This design was run with modified .lib files in place of the original ASAP7 PDK's. Gate delays, capacitances and power were changed (see the excerpt below), so these are not the results of the original ASAP7. The PDK's .lef, .gds and wire RC files are unchanged.

===== src/rtl/brat_checkpoint.sv =====
// Branch checkpoint store (BRAT). It snapshots the rename map table's
// next-state tags and ready bits for every dispatched branch, and keeps the
// snapshot ready bits current from the CDB. On a mispredict it restores the
// snapshot and squashes the younger checkpoints. On a correct resolve it
// frees the entry.
module brat_checkpoint #(
    parameter int ARCH_REGS  = 32,
    parameter int PHYS_TAG_W = 6,
    parameter int DEPTH      = 4,
    parameter int ID_W       = $clog2(DEPTH)
) (
    input  logic                            clock,
    input  logic                            reset,
    input  logic                            alloc_req,
    input  logic [ARCH_REGS*PHYS_TAG_W-1:0] snap_value_in,
    input  logic [ARCH_REGS-1:0]            snap_ready_in,
    input  logic                            cdb_valid,
    input  logic [PHYS_TAG_W-1:0]           cdb_tag,
    input  logic                            resolve_valid,
    input  logic                            resolve_mispredict,
    input  logic [ID_W-1:0]                 resolve_id,
    output logic [ID_W-1:0]                 alloc_id,
    output logic                            brat_full,
    output logic [$clog2(DEPTH+1)-1:0]      brat_count,
    output logic                            restore_valid,
    output logic [ARCH_REGS*PHYS_TAG_W-1:0] restore_value_out,
    output logic [ARCH_REGS-1:0]            restore_ready_out,
    output logic [DEPTH-1:0]                squash_mask
);

    localparam int CNT_W = $clog2(DEPTH + 1);

    logic [DEPTH-1:0]                                 r_valid;
    logic [ID_W-1:0]                                  r_tail;
    logic [DEPTH-1:0][ARCH_REGS-1:0][PHYS_TAG_W-1:0]  r_value;
    logic [DEPTH-1:0][ARCH_REGS-1:0]                  r_ready;

    logic                  w_full;
    logic [CNT_W-1:0]      w_count;
    logic                  w_mispredict;
    logic                  w_correct;
    logic                  w_alloc;
    logic [ID_W-1:0]       w_dist;
    logic [ID_W-1:0]       w_off;
    logic [DEPTH-1:0]      w_span;
    logic [ARCH_REGS-1:0]  w_hit;

    // Occupancy status from registered state only.
    always_comb begin
        w_full  = r_valid[r_tail];
        w_count = '0;
        for (int unsigned e = 0; e < DEPTH; e++) begin
            w_count = w_count + CNT_W'(r_valid[e]);
        end
    end

    // Decode the resolve and allocation events for this cycle.
    always_comb begin
        w_mispredict = resolve_valid & resolve_mispredict & r_valid[resolve_id];
        w_correct    = resolve_valid & ~resolve_mispredict & r_valid[resolve_id];
        w_alloc      = alloc_req & ~w_full & ~w_mispredict;
    end

    // Circular range resolve_id .. tail-1. If the tail equals resolve_id
    // while that entry is valid, the ring is full and the resolving entry
    // is the oldest one, so every entry is squashed.
    always_comb begin
        w_dist = r_tail - resolve_id;
        w_off  = '0;
        w_span = '0;
        for (int unsigned i = 0; i < DEPTH; i++) begin
            w_off     = ID_W'(i) - resolve_id;
            w_span[i] = (w_dist == '0) || (w_off < w_dist);
        end
    end

    // Same-cycle CDB forwarding for the restored snapshot.
    always_comb begin
        w_hit = '0;
        for (int unsigned r = 0; r < ARCH_REGS; r++) begin
            w_hit[r] = cdb_valid && (r_value[resolve_id][r] == cdb_tag);
        end
    end

    assign alloc_id          = r_tail;
    assign brat_full         = w_full;
    assign brat_count        = w_count;
    assign restore_valid     = w_mispredict;
    assign restore_value_out = w_mispredict ? r_value[resolve_id] : '0;
    assign restore_ready_out = w_mispredict ? (r_ready[resolve_id] | w_hit) : '0;
    assign squash_mask       = w_mispredict ? w_span : '0;

    // Checkpoint storage, valid bits and tail pointer.
    always_ff @(posedge clock) begin
        if (reset) begin
            r_valid <= '0;
            r_tail  <= '0;
            r_value <= '0;
            r_ready <= '0;
        end else begin
            for (int unsigned e = 0; e < DEPTH; e++) begin
                for (int unsigned r = 0; r < ARCH_REGS; r++) begin
                    if (cdb_valid && r_valid[e] && (r_value[e][r] == cdb_tag)) begin
                        r_ready[e][r] <= 1'b1;
                    end
                end
            end
            // The later write takes precedence, so the entry being allocated
            // gets snap_ready_in untouched by the CDB update above.
            if (w_alloc) begin
                r_value[r_tail] <= snap_value_in;
                r_ready[r_tail] <= snap_ready_in;
                r_valid[r_tail] <= 1'b1;
                r_tail          <= r_tail + 1'b1;
            end
            if (w_correct) begin
                r_valid[resolve_id] <= 1'b0;
            end
            if (w_mispredict) begin
                r_valid <= r_valid & ~w_span;
                r_tail  <= resolve_id;
            end
        end
    end

endmodule


===== config.mk =====
export PLATFORM = asap7
export DESIGN_NAME = brat_checkpoint
export DESIGN_NICKNAME = d
export VERILOG_FILES = /design/src/rtl/brat_checkpoint.sv
export SDC_FILE = /design/constraint.sdc
export NUM_CORES = 2
export LEC_CHECK = 0
export ABC_AREA = 1
export BC_NLDM_LIB_FILES = /design/modified/asap7sc7p5t_AO_RVT_FF_nldm_211120.lib /design/modified/asap7sc7p5t_INVBUF_RVT_FF_nldm_220122.lib /design/modified/asap7sc7p5t_OA_RVT_FF_nldm_211120.lib /design/modified/asap7sc7p5t_SIMPLE_RVT_FF_nldm_211120.lib /design/modified/asap7sc7p5t_SEQ_RVT_FF_nldm_220123.lib
export BUFFER_PORTS_ARGS = -buffer_cell BUFx2_ASAP7_75t_R
export CAP_MARGIN = 20
export CORE_ASPECT_RATIO = 0.6
export CORE_MARGIN = 1
export CORE_UTILIZATION = 68
export CORNER = BC
export DETAILED_ROUTE_END_ITERATION = 6
export PLACE_DENSITY = 0.95
export SLEW_MARGIN = 20
export SYNTH_ARGS = -nofsm -noshare
export SYNTH_HDL_FRONTEND = slang
export SYNTH_SLANG_ARGS = --single-unit
export TNS_END_PERCENT = 30

===== constraint.sdc =====
# times in ps, capacitances in fF
create_clock -name clock -period 1150 [get_ports clock]
set_input_delay 57.5 -clock clock [delete_from_list [all_inputs] [get_ports clock]]
set_output_delay 57.5 -clock clock [all_outputs]
set_load 1 [all_outputs]

===== asap7_excerpts/config.mk =====
# Some lines of asap7/config.mk
# The design's config.mk overrides what is set with ?=.
export DONT_USE_CELLS          = *x1p*_ASAP7* *xp*_ASAP7*
export DONT_USE_CELLS          += SDF* ICG*
export PLACE_DENSITY ?= 0.60
export MIN_ROUTING_LAYER       ?= M2
export MIN_CLK_ROUTING_LAYER   ?= M4
export MAX_ROUTING_LAYER       ?= M7

===== asap7_excerpts/tech.lef =====
# Some lines of asap7/lef/asap7_tech_1x_201209.lef
LAYER M2
  TYPE ROUTING ;
  DIRECTION HORIZONTAL ;
  WIDTH 0.018 ;
  PITCH 0.045 0.036 ;
END M2
LAYER M3
  TYPE ROUTING ;
  DIRECTION VERTICAL ;
  PITCH 0.036 ;
  WIDTH 0.018 ;
END M3
LAYER M4
  TYPE ROUTING ;
  DIRECTION HORIZONTAL ;
  PITCH 0.048 ;
  WIDTH 0.024 ;
END M4
LAYER M5
  TYPE ROUTING ;
  DIRECTION VERTICAL ;
  PITCH 0.048 ;
  WIDTH 0.024 ;
END M5
LAYER M6
  TYPE ROUTING ;
  DIRECTION HORIZONTAL ;
  PITCH 0.064 ;
  WIDTH 0.032 ;
END M6
LAYER M7
  TYPE ROUTING ;
  DIRECTION VERTICAL ;
  PITCH 0.064 ;
  WIDTH 0.032 ;
  TYPE ROUTING ;
  DIRECTION VERTICAL ;
END M7
# Some lines of asap7/lef/asap7sc7p5t_28_R_1x_220121a.lef
SITE asap7sc7p5t
  CLASS CORE ;
  SIZE 0.054 BY 0.270 ;
END asap7sc7p5t

===== asap7_excerpts/setRC.tcl =====
# Some lines of asap7/setRC.tcl
# Resistance in kohm and capacitance in fF, per um of wire. Final timing uses extracted values instead.
set_layer_rc -layer M2 -resistance 4.62311E-02 -capacitance 1.84542E-01
set_layer_rc -layer M3 -resistance 3.63251E-02 -capacitance 1.53955E-01
set_layer_rc -layer M4 -resistance 2.03083E-02 -capacitance 1.89434E-01
set_layer_rc -layer M5 -resistance 1.93005E-02 -capacitance 1.71593E-01
set_layer_rc -layer M6 -resistance 1.18619E-02 -capacitance 1.76146E-01
set_layer_rc -layer M7 -resistance 1.25311E-02 -capacitance 1.47030E-01
set_wire_rc -signal -resistance 3.23151E-02 -capacitance 1.73323E-01
set_wire_rc -clock -resistance 5.13971E-02 -capacitance 1.44549E-01

===== asap7_excerpts/modified/cells.lib =====
/* Modified .lib (not the original ASAP7 values) */
/* Excerpt of the modified library that the flow read. Cells: for some kinds of gate, the type with
   the most instances after synthesis. Some cells of the worst setup path after layout are included.
   Some of that path's arcs have their delay table, with only the index points near the path's slews
   and loads. The other tables are samples, cut to their first index points. All files have the
   units and conditions of the first. Other cells, attributes and tables are omitted. */
/* /design/modified/asap7sc7p5t_AO_RVT_FF_nldm_211120.lib (modified) */
library (asap7sc7p5t_AO_RVT_FF_nldm_211120) {
  delay_model : table_lookup;
  capacitive_load_unit (1,ff);
  leakage_power_unit : "1pW";
  time_unit : "1ps";
  voltage_unit : "1V";
  nom_voltage : 0.77;
  lu_table_template (delay_template_7x7_x1) {
    variable_1 : input_net_transition;
    variable_2 : total_output_net_capacitance;
  }
  power_lut_template (power_template_7x7_x1) {
    variable_1 : input_transition_time;
    variable_2 : total_output_net_capacitance;
  }
  cell (AOI21x1_ASAP7_75t_R) {
    area : 0.11664;
    leakage_power () {
      value : 46.0518;
    }
    pin (Y) {
      direction : output;
      function : "(!A1 * !B) + (!A2 * !B)";
      timing () {
        related_pin : "A2";
        timing_sense : negative_unate;
        timing_type : combinational;
        cell_fall (delay_template_7x7_x1) {
          index_1 ("5, 10, 20, 40, 80");
          index_2 ("0.36, 0.72, 1.44, 2.88");
          values ( \
            "6.76786, 7.73536, 9.64841, 13.3801", \
            "7.79574, 8.86929, 10.8961, 14.6596", \
            "9.31672, 10.569, 12.86, 17.0341", \
            "11.2731, 12.8353, 15.7199, 20.5732", \
            "13.6012, 15.5912, 19.3098, 25.5286" \
          );
        }
      }
      internal_power () {
        related_pin : "B";
        when : "(!A1 * !A2)";
        rise_power (power_template_7x7_x1) {
          index_1 ("5, 10");
          index_2 ("0.36, 0.72, 1.44");
          values ( \
            "0.263088, 0.266961, 0.270987", \
            "0.258661, 0.260809, 0.2646" \
          );
        }
      }
    }
    pin (A1) {
      direction : input;
      capacitance : 1.54974;
    }
    pin (A2) {
      direction : input;
      capacitance : 1.36221;
    }
    pin (B) {
      direction : input;
      capacitance : 1.55202;
    }
  }
}
/* /design/modified/asap7sc7p5t_INVBUF_RVT_FF_nldm_220122.lib (modified) */
library (asap7sc7p5t_INVBUF_RVT_FF_nldm_211120) {
  lu_table_template (delay_template_7x7_x1) {
    variable_1 : input_net_transition;
    variable_2 : total_output_net_capacitance;
  }
  cell (BUFx2_ASAP7_75t_R) {
    area : 0.0729;
    leakage_power () {
      value : 84.3692;
    }
    pin (Y) {
      direction : output;
      function : "A";
    }
    pin (A) {
      direction : input;
      capacitance : 0.507797;
    }
  }
  cell (BUFx8_ASAP7_75t_R) {
    area : 0.17496;
    pin (Y) {
      direction : output;
      function : "A";
      timing () {
        related_pin : "A";
        timing_sense : positive_unate;
        timing_type : combinational;
        cell_rise (delay_template_7x7_x1) {
          index_1 ("5, 10");
          index_2 ("46.08, 92.16");
          values ( \
            "56.7301, 84.4603", \
            "59.3084, 87.0533" \
          );
        }
      }
    }
    pin (A) {
      direction : input;
      capacitance : 0.825619;
    }
  }
  cell (INVx11_ASAP7_75t_R) {
    area : 0.18954;
    pin (Y) {
      direction : output;
      function : "!A";
      timing () {
        related_pin : "A";
        timing_sense : negative_unate;
        timing_type : combinational;
        cell_fall (delay_template_7x7_x1) {
          index_1 ("80, 160");
          index_2 ("23.04, 46.08, 92.16, 184.32");
          values ( \
            "40.4303, 59.5681, 88.9764, 134.418", \
            "50.6587, 76.2918, 114.908, 173.313" \
          );
        }
      }
    }
    pin (A) {
      direction : input;
      capacitance : 6.68222;
    }
  }
  cell (INVx1_ASAP7_75t_R) {
    area : 0.04374;
    leakage_power () {
      value : 30.9854;
    }
    pin (Y) {
      direction : output;
      function : "!A";
    }
    pin (A) {
      direction : input;
      capacitance : 0.64953;
    }
  }
}
/* /design/modified/asap7sc7p5t_OA_RVT_FF_nldm_211120.lib (modified) */
library (asap7sc7p5t_OA_RVT_FF_nldm_211120) {
  lu_table_template (delay_template_7x7_x1) {
    variable_1 : input_net_transition;
    variable_2 : total_output_net_capacitance;
  }
  cell (OA21x2_ASAP7_75t_R) {
    area : 0.10206;
    leakage_power () {
      value : 95.8983;
    }
    pin (Y) {
      direction : output;
      function : "(A1 * B) + (A2 * B)";
    }
    pin (A1) {
      direction : input;
      capacitance : 0.680193;
    }
    pin (A2) {
      direction : input;
      capacitance : 0.713339;
    }
    pin (B) {
      direction : input;
      capacitance : 0.699953;
    }
  }
  cell (OAI21x1_ASAP7_75t_R) {
    area : 0.11664;
    pin (Y) {
      direction : output;
      function : "(!A1 * !A2) + (!B)";
      timing () {
        related_pin : "A1";
        timing_sense : negative_unate;
        timing_type : combinational;
        cell_rise (delay_template_7x7_x1) {
          index_1 ("40, 80, 160");
          index_2 ("0.72, 1.44");
          values ( \
            "22.5873, 27.1385", \
            "29.8542, 35.7387", \
            "41.0035, 48.4089" \
          );
        }
      }
    }
    pin (A1) {
      direction : input;
      capacitance : 1.36313;
    }
    pin (A2) {
      direction : input;
      capacitance : 1.18681;
    }
    pin (B) {
      direction : input;
      capacitance : 1.51678;
    }
  }
}
/* /design/modified/asap7sc7p5t_SIMPLE_RVT_FF_nldm_211120.lib (modified) */
library (asap7sc7p5t_SIMPLE_RVT_FF_nldm_250407) {
  lu_table_template (delay_template_7x7) {
    variable_1 : input_net_transition;
    variable_2 : total_output_net_capacitance;
  }
  power_lut_template (power_template_7x7) {
    variable_1 : input_transition_time;
    variable_2 : total_output_net_capacitance;
  }
  cell (AND2x2_ASAP7_75t_R) {
    area : 0.08748;
    pin (Y) {
      direction : output;
      function : "(A * B)";
      timing () {
        related_pin : "A";
        timing_sense : positive_unate;
        timing_type : combinational;
        cell_fall (delay_template_7x7) {
          index_1 ("5, 10, 20, 40");
          index_2 ("1.44, 2.88, 5.76");
          values ( \
            "17.0072, 19.6019, 24.0123", \
            "18.9633, 21.558, 25.9738", \
            "22.7881, 25.3841, 29.8045", \
            "28.8438, 31.5544, 36.0711" \
          );
        }
      }
    }
    pin (A) {
      direction : input;
      capacitance : 0.565527;
    }
    pin (B) {
      direction : input;
      capacitance : 0.577011;
    }
  }
  cell (AND3x1_ASAP7_75t_R) {
    area : 0.08748;
    cell_leakage_power : 38.6894;
    leakage_power () {
      value : 38.6894;
    }
    pin (Y) {
      direction : output;
      function : "(A * B * C)";
    }
    pin (A) {
      direction : input;
      capacitance : 0.653322;
    }
    pin (B) {
      direction : input;
      capacitance : 0.612447;
    }
    pin (C) {
      direction : input;
      capacitance : 0.645417;
    }
  }
  cell (FAx1_ASAP7_75t_R) {
    area : 0.20412;
    cell_leakage_power : 87.258;
    leakage_power () {
      value : 87.258;
    }
    pin (CON) {
      direction : output;
      function : "(!A * !B) + (!A * !CI) + (!B * !CI)";
      timing () {
        related_pin : "A";
        timing_sense : negative_unate;
        timing_type : combinational;
        cell_rise (delay_template_7x7) {
          index_1 ("5, 10, 20");
          index_2 ("0.72, 1.44");
          values ( \
            "25.7044, 32.6216", \
            "28.1827, 35.1232", \
            "32.7164, 39.6565" \
          );
        }
      }
    }
    pin (SN) {
      direction : output;
      function : "(A * B * !CI) + (A * !B * CI) + (!A * B * CI) + (!A * !B * !CI)";
    }
    pin (A) {
      direction : input;
      capacitance : 2.4315;
    }
    pin (B) {
      direction : input;
      capacitance : 2.66796;
    }
    pin (CI) {
      direction : input;
      capacitance : 1.96504;
    }
  }
  cell (NAND2x1_ASAP7_75t_R) {
    area : 0.08748;
    cell_leakage_power : 44.5439;
    leakage_power () {
      value : 44.5439;
    }
    pin (Y) {
      direction : output;
      function : "(!A) + (!B)";
      timing () {
        related_pin : "B";
        timing_sense : negative_unate;
        timing_type : combinational;
        cell_fall (delay_template_7x7) {
          index_1 ("40, 80, 160");
          index_2 ("0.72, 1.44");
          values ( \
            "11.1772, 15.2246", \
            "13.0106, 18.2394", \
            "13.992, 21.0334" \
          );
        }
      }
      internal_power () {
        related_pin : "B";
        rise_power (power_template_7x7) {
          index_1 ("5, 10");
          index_2 ("0.72, 1.44");
          values ( \
            "0.3082, 0.336963", \
            "0.281097, 0.306051" \
          );
        }
      }
    }
    pin (A) {
      direction : input;
      capacitance : 0.992662;
    }
    pin (B) {
      direction : input;
      capacitance : 0.994106;
    }
  }
  cell (NOR2x1_ASAP7_75t_R) {
    area : 0.08748;
    cell_leakage_power : 20.6428;
    leakage_power () {
      value : 20.6428;
    }
    pin (Y) {
      direction : output;
      function : "(!A * !B)";
      timing () {
        related_pin : "A";
        timing_sense : negative_unate;
        timing_type : combinational;
        cell_rise (delay_template_7x7) {
          index_1 ("5, 10");
          index_2 ("0.72, 1.44, 2.88");
          values ( \
            "13.5916, 17.3757, 24.7769", \
            "16.0329, 19.9378, 27.3761" \
          );
        }
      }
    }
    pin (A) {
      direction : input;
      capacitance : 1.18749;
    }
    pin (B) {
      direction : input;
      capacitance : 1.20357;
    }
  }
  cell (OR3x1_ASAP7_75t_R) {
    area : 0.08748;
    cell_leakage_power : 37.8595;
    leakage_power () {
      value : 37.8595;
    }
    pin (Y) {
      direction : output;
      function : "(A) + (B) + (C)";
      timing () {
        related_pin : "A";
        timing_sense : positive_unate;
        timing_type : combinational;
        cell_rise (delay_template_7x7) {
          index_1 ("5, 10, 20");
          index_2 ("0.72, 1.44");
          values ( \
            "17.974, 21.719", \
            "20.506, 24.2557", \
            "23.9645, 27.7682" \
          );
        }
      }
    }
    pin (A) {
      direction : input;
      capacitance : 0.660232;
    }
    pin (B) {
      direction : input;
      capacitance : 0.619319;
    }
    pin (C) {
      direction : input;
      capacitance : 0.652731;
    }
  }
  cell (XOR2x2_ASAP7_75t_R) {
    area : 0.16038;
    cell_leakage_power : 135.639;
    leakage_power () {
      value : 135.639;
    }
    pin (Y) {
      direction : output;
      function : "(A * !B) + (!A * B)";
      timing () {
        related_pin : "A";
        timing_sense : non_unate;
        timing_type : combinational;
        cell_rise (delay_template_7x7) {
          index_1 ("5, 10, 20");
          index_2 ("1.44, 2.88, 5.76");
          values ( \
            "43.4212, 48.2807, 56.5532", \
            "46.1793, 51.0467, 59.3175", \
            "50.9762, 55.8476, 64.1236" \
          );
        }
      }
    }
    pin (A) {
      direction : input;
      capacitance : 1.17507;
    }
    pin (B) {
      direction : input;
      capacitance : 1.27645;
    }
  }
}
/* /design/modified/asap7sc7p5t_SEQ_RVT_FF_nldm_220123.lib (modified) */
library (asap7sc7p5t_SEQ_RVT_FF_nldm_220123) {
  lu_table_template (delay_template_7x7) {
    variable_1 : input_net_transition;
    variable_2 : total_output_net_capacitance;
  }
  power_lut_template (passive_power_template_7x1) {
    variable_1 : input_transition_time;
  }
  cell (DFFHQNx1_ASAP7_75t_R) {
    area : 0.2916;
    leakage_power () {
      value : 125.079;
    }
    pin (QN) {
      direction : output;
      function : "IQN";
      timing () {
        related_pin : "CLK";
        timing_sense : non_unate;
        timing_type : rising_edge;
        cell_rise (delay_template_7x7) {
          index_1 ("5, 10, 20");
          index_2 ("0.72, 1.44");
          values ( \
            "58.396, 64.1591", \
            "61.1171, 66.8114", \
            "65.5526, 71.3192" \
          );
        }
      }
    }
    pin (CLK) {
      direction : input;
      capacitance : 0.464589;
      internal_power () {
        when : "(!D * !QN)";
        fall_power (passive_power_template_7x1) {
          index_1 ("5, 10, 20");
          values ( \
            "0.569352, 0.564756, 0.560666" \
          );
        }
      }
    }
    pin (D) {
      direction : input;
      capacitance : 0.553001;
    }
    ff (IQN,IQNN) {
      clocked_on : "CLK";
      next_state : "!D";
    }
  }
}

Results with the modified .lib:
# Word-level counts from Yosys, hierarchy flattened
# Cells that the tools add are included.
dict set report op_classes {
  n_addsub 9
  mux 284
  n_reduce_logical 172
  bitwise_logic 15
  n_lt_le_gt_ge 8
  n_eq_ne 160
}
# cell count
set ops {}
lappend ops {{$eq 6x6->1} 160}
lappend ops {{$bwmux 768} 1}
lappend ops {{$mux 192} 3}
lappend ops {{$bmux 192 s2} 1}
lappend ops {{$demux 192 s2} 1}
lappend ops {{$mux 1} 260}
lappend ops {{$logic_and 1x1->1} 166}
lappend ops {{$bwmux 128} 1}
lappend ops {{$mux 128} 1}
lappend ops {{$mux 32} 3}
lappend ops {{$bmux 32 s2} 1}
lappend ops {{$demux 32 s2} 1}
lappend ops {{$or 32x32->32} 1}
lappend ops {{$mux 4} 5}
lappend ops {{$and 4x4->4} 2}
lappend ops {{$lt 2x2->1} 4}
lappend ops {{$not 4->4} 2}
lappend ops {{$and 1x1->1} 6}
lappend ops {{$lt 2x3->1 const B} 2}
lappend ops {{$bmux 1 s2} 2}
lappend ops {{$demux 1 s2} 2}
lappend ops {{$ge 2x1->1 const B} 2}
lappend ops {{$logic_or 1x1->1} 4}
lappend ops {{$mux 2} 2}
lappend ops {{11 further kinds} 15}
dict set report totals {
  register_bits 902
  inputBits 238
  output_inout_bits 235
  elab_cells 782
}

# Logic depth before layout (Yosys ltp)
dict set report logic_depth {
  ltp_word 10
  depth_mapped 13
}

# Worst setup path before layout
# No wires, ideal clock.
dict set report synth_path {
  path_type {input -> output}
  startpoint {input resolve_id[1]}
  endpoint {output restore_ready_out[11]}
  slack_ps 708.1
  t_arrival_ps 384.4
  path_buffers 3
  stages 8
  required_ps 1092.5
  cell_sequence {BUFx2 INVx1 AND2x2 BUFx2 BUFx3 INVx1 OA221x2 AOI21x1}
}
dict set report synth_between {
  elab_chain_len 6
  word_cells_on_any_way 11
  classes_between {1 x eq/ne; 7 x mux; 2 x bitwise; 1 x reduce/logical}
}
# item line
set synth_rtl {}
lappend synth_rtl {{start, declared} 21} ;# input logic [ID_W-1:0] resolve_id,
lappend synth_rtl {{$bmux 192 s2} 81} ;# w_hit[r] = cdb_valid && (r_value[resolve_id][r] == cdb_tag);
lappend synth_rtl {{$mux 192} n/a}
lappend synth_rtl {{$eq 6x6->1} 81}
lappend synth_rtl {{$logic_and 1x1->1} 81}
lappend synth_rtl {{$or 32x32->32} 90} ;# assign restore_ready_out = w_mispredict ? (r_ready[resolve_id] | w_hit) : '0;
lappend synth_rtl {{$mux 32 (*)} 90}
lappend synth_rtl {{end, declared} 27} ;# output logic [ARCH_REGS-1:0] restore_ready_out,
# Mark *: on every way between the ends. The rest lies on a longest branch, timed or not. The select of a mux whose other input is x is not followed.

# Worst setup path in the final report
dict set report layout_path {
  startpoint {input resolve_id[0]}
  endpoint {output restore_ready_out[19]}
}
# Same word-level chain as after synthesis.

# The excerpt's cells in the synthesized netlist
# cell_type count total_area_um2
set synth_cell_usage {}
lappend synth_cell_usage {NAND2x1 2550 223.074}
lappend synth_cell_usage {AOI21x1 1142 133.203}
lappend synth_cell_usage {DFFHQNx1 902 263.023}
lappend synth_cell_usage {INVx1 863 37.748}
lappend synth_cell_usage {BUFx2 798 58.174}
lappend synth_cell_usage {XOR2x2 342 54.850}
lappend synth_cell_usage {AND3x1 229 20.033}
lappend synth_cell_usage {AND2x2 221 19.333}
lappend synth_cell_usage {OA21x2 181 18.473}
lappend synth_cell_usage {OAI21x1 177 20.645}
lappend synth_cell_usage {NOR2x1 28 2.449}
lappend synth_cell_usage {FAx1 1 0.204}
lappend synth_cell_usage {OR3x1 1 0.087}
lappend synth_cell_usage {{types not in the excerpt (22)} 2076 302.477}
lappend synth_cell_usage {{all cells} 9511 1153.774}

# Worst setup path after layout, arc by arc
# Extracted parasitics: loads include the wires, and delays are computed at the effective capacitance, not at the whole load.
dict set report layout_path_start {
  path_type {input -> output}
  input_arrival_ps 57.5
}
# cell_type arc edges input_wire_delay_ps in_slew_ps fanout output_load_fF arc_delay_ps out_arrival_ps
set layout_path_arcs {}
lappend layout_path_arcs {BUFx8 {A to Y} {rise to rise} 0.1 0.3 37 57.80 41.7 99.4}
lappend layout_path_arcs {INVx11 {A to Y} {rise to fall} 5.9 93.0 55 73.51 65.5 170.8}
lappend layout_path_arcs {BUFx6f {A to Y} {fall to fall} 8.7 138.8 65 86.73 86.2 265.7}
lappend layout_path_arcs {BUFx3 {A to Y} {fall to fall} 56.7 228.1 42 55.99 135.0 457.5}
lappend layout_path_arcs {BUFx3 {A to Y} {fall to fall} 32.0 210.3 30 38.21 114.7 604.2}
lappend layout_path_arcs {NAND2x1 {B to Y} {fall to rise} 21.9 145.9 2 2.90 49.7 675.9}
lappend layout_path_arcs {AOI21x1 {A2 to Y} {rise to fall} 0.6 58.3 2 2.20 20.2 696.7}
lappend layout_path_arcs {OAI21x1 {A1 to Y} {fall to rise} 0.2 56.5 1 1.19 28.9 725.7}
lappend layout_path_arcs {NAND2x1 {B to Y} {rise to fall} 0.1 41.8 1 0.87 12.1 737.9}
lappend layout_path_arcs {AND2x2 {A to Y} {fall to fall} 0.1 16.3 1 0.60 19.8 757.8}
lappend layout_path_arcs {AND2x2 {A to Y} {fall to fall} 0.0 7.3 1 1.08 17.2 775.1}
lappend layout_path_arcs {NAND2x1 {B to Y} {fall to rise} 0.1 7.3 1 1.71 12.1 787.3}
lappend layout_path_arcs {AOI21x1 {A2 to Y} {rise to fall} 0.2 19.5 1 1.38 12.5 799.9}
lappend layout_path_arcs {BUFx2 {A to Y} {fall to fall} 0.2 47.2 1 2.13 43.2 843.4}
dict set report layout_path_end {
  t_arrival_ps 844.0
  required_ps 1092.5
  slack_ps 248.5
}

Results with the modified .lib:
==> key figures <==
Outcome
  – Status: completed

Synthesis
  – Post-synthesis register bit count: approximately 900
  – Ys Warns: 1
  – Adder-Cell Fraction of Synth Area: 0.01769%
  – Count leader, synth: NAND2x1
  – Simple-gate share of the synthesized area: 40.26%
  – Combinational family with the most area after synthesis: simple AND/OR/NAND/NOR gates
  – Synth async-reset ratio: 0%
  – Netlist cell types: 35
  – XOR/XNOR share of the synthesized area: 5.157%
  – Top cell type's share of synthesized area: a little under a quarter
  – Cell count after synthesis: 9,511
  – Mapped cell area: 0.001154 mm²
  – Compound-Gate Fraction of Synth Area: between 20% and 30%
  – Seq/Total Area, Yosys: 22.80%
  – Commonest cells post-synth: 2,550 x NAND2x1, 1,216 x NAND3x1, 1,142 x AOI21x1, 902 x DFFHQNx1, 863 x INVx1
  – Main flop type after synthesis: DFFHQNx1
  – Syn avg cell area: 0.1213 µm²
  – Syn_nets: slightly below 10,000
  – Synth area leader: DFFHQNx1
  – Top post-synthesis cells by area: DFFHQNx1 23%, NAND2x1 19%, NAND3x1 17%

Layout
  – Fin util: 72.82%
  – Antenna cells: 0
  – Share of cells above drive strength 1: 22.82%
  – Final nets: 10,143
  – Synthesis-to-finish area growth: 5.937%
  – Layout Cells excl Fill: 10,292

GRT
  – Largest net degree at the start of global routing: 77
  – Number of global-route vias before repair: 82,737
  – Overall global routing resource usage: 21.45%
  – Total congestion overflow: 0
  – First-pass GRT wire length: 49,960 µm

Drt
  – Routed M2 length: approximately 9600 µm
  – Number of remaining DRC errors: 0
  – Drt wl/cell: 3.389 µm
  – Antenna viol nets, final: 0
  – M4 wire length: 7604 µm
  – Starting DRC count in detailed routing: 1,931
  – Routed via count: just over 90,000
  – M3 WL: 16,090 µm
  – Vias per cell: 8.988
  – TritonRoute pass-1 iters: 7
  – Total wire length: about 35,000 µm

Pwr
  – Pleak: 603.2 nW
  – PwrDens: ~2700 mW/mm²
  – Power, Total: 3.279 mW
  – Peak VDD IR: 2.981 mV

Worst setup path
  – Crit path DAT: around 840 ps
  – Critical Path End Type: primary output
  – Worst-path fanout max: between 60 and 70
  – Worst setup SP type: input port
  – Req. time, crit path: about 1100 ps
  – CP Class: input port to primary output

Run
  – Max-cap violations: 0

Die
  – Core Footprint: between 0.0015 and 0.002 mm²
  – Die ar.: between 0.0015 and 0.002 mm²
  – Core Rows: 117
  – Starting Density: 68.74%
  – Die Wd: 55.18 µm
  – Io pins: 473
  – Die Y: 33.91 µm

Placement
  – DP Cell Count: 9,506
  – PortBufs: 472
  – Worst slack, placed: 292.5 ps
  – Dpl hpwl: 21,560 µm
  – Final GP Congestion: 0.6165

Clock tree
  – CTS Buf Count: between 40 and 50
  – Longest Clk Path Bufs: 3
  – Setup bufs post-CTS: 0
  – CTS root buffer: BUFx16f
  – Max H-tree Level: 2
  – CTS tree: done
  – Num Clock Sinks: 902
  – Clock-pin slew on the worst setup and hold paths: ~30 ps
  – Clock Latency Late Sink: 134 ps

STA
  – Slew HR: 2.907%
  – Setup TNS: 0 ps
  – Number of setup violations in the final report: 0
  – Slew Limit Fails: 0
  – Worst Max-Slew Pin Slew: 310.7 ps
  – Unrepaired setup endpoints after global routing: false
  – Final Hold Viols: 0
  – Post-route minimum period: about 900 ps
  – Tcrit/Tclk final: 78.39%
  – Max Freq: 1109 MHz
  – Fin worst setup slack: 248.5 ps
  – Clk_skew: 11.53 ps

Worst hold path
  – Worst min path class: input port to flop
## registers in the layout, indices dropped and copies added (netlist names)
register  count
r_value     768
r_ready     128
r_valid       4
alloc_id      2
## cell families (layout without fill, tap and decap cells)
group           after synthesis  count (layout)
simple gates               4287            4287
compound gates             2082            2082
buf+inv                    1868            2296
flops                       902             902
xor+xnor                    371             371
fa+ha+maj                     1               1
## critical path, stage by stage
cell     delay (ps)
BUFx8            42
INVx11           66
BUFx6f           86
BUFx3           135
BUFx3           115
NAND2x1          50
AOI21x1          20
OAI21x1          29
NAND2x1          12
AND2x2           20
AND2x2           17
NAND2x1          12
AOI21x1          13
BUFx2            43
## per-stage QoR
stage / hold WS [ps] / cell area [µm²]
after detailed placement: 80.48 / 1140
after global placement: 79.64 / 1138
after global routing: 7.058 / 1222
final: 9.411 / 1222
after floorplan: 77.44 / 1154
after CTS: 0.01378 / 1215
## layer usage
| layer | part of all wire, % | track usage (%) | vias up |
|---|---|---|---|
| M2 | 28 | 47.58 | 48379 |
| M1 | - | - | 31481 |
| M4 | 22 | 10.03 | 1428 |
| M7 | 0.092 | 0.05925 | - |
| M3 | 46 | 42.11 | 11139 |
| M6 | 0.13 | 0.04913 | 16 |
| M5 | 4.3 | 5.382 | 65 |
## where the power goes
| group | leakage, nW | switching, mW | internal [mW] |
|---|---|---|---|
| Clock | 25.4 | 0.438 | 0.654 |
| Combinational | 455 | 0.745 | 0.409 |
| Sequential | 123 | 0.0437 | 0.989 |
## final cells by class
cell class	instances	area, µm²
well taps	353	10.29
repair buffers	1345	112.3
inverters	866	38.35
flip-flops and latches	902	263.0
clock inverters	19	1.662
fillers	6798	456.3
multi-input cells	6741	772.2
clock buffers	66	24.49
## path summary, 6_finish.rpt
path	endpoint	depth (start not counted)	slack (ps)	from
worst max-delay path	restore_ready_out[19]	14	249	resolve_id[0]
worst min-delay path	r_value[91]$_SDFFE_PP0P_	5	9	snap_value_in[91]
worst max register to register	r_value[60]$_SDFFE_PP0P_	9	279	alloc_id[1]$_SDFFE_PP0P_
worst min register to register	r_ready[0]$_SDFF_PP0_	3	84	r_ready[0]$_SDFF_PP0_
## placed cells by master, fill, tap and decap left out, drive strengths merged
cell,n
OA221,16
INV,884
CKINVDC,1
AOI21,1142
OA211,6
AO22,83
XOR2,342
OAI21,177
XNOR2,29
AO21,218
OA21,181
AND2,221
AOI22,214
FA,1
NAND2,2554
AOI211,2
OR3,1
AND4,38
DFFHQN,902
NAND3,1216
AOI221,16
NOR2,28
AO31,20
OA22,1
OAI22,6
AND3,229
BUF,1411
## what timing repair did
item / in CTS / in global routing
gates resized for setup: 0 / 0
endpoints found under the hold margin: 902 / 0
hold buffers: 679 / 0
(Power assumes the default switching activity.)
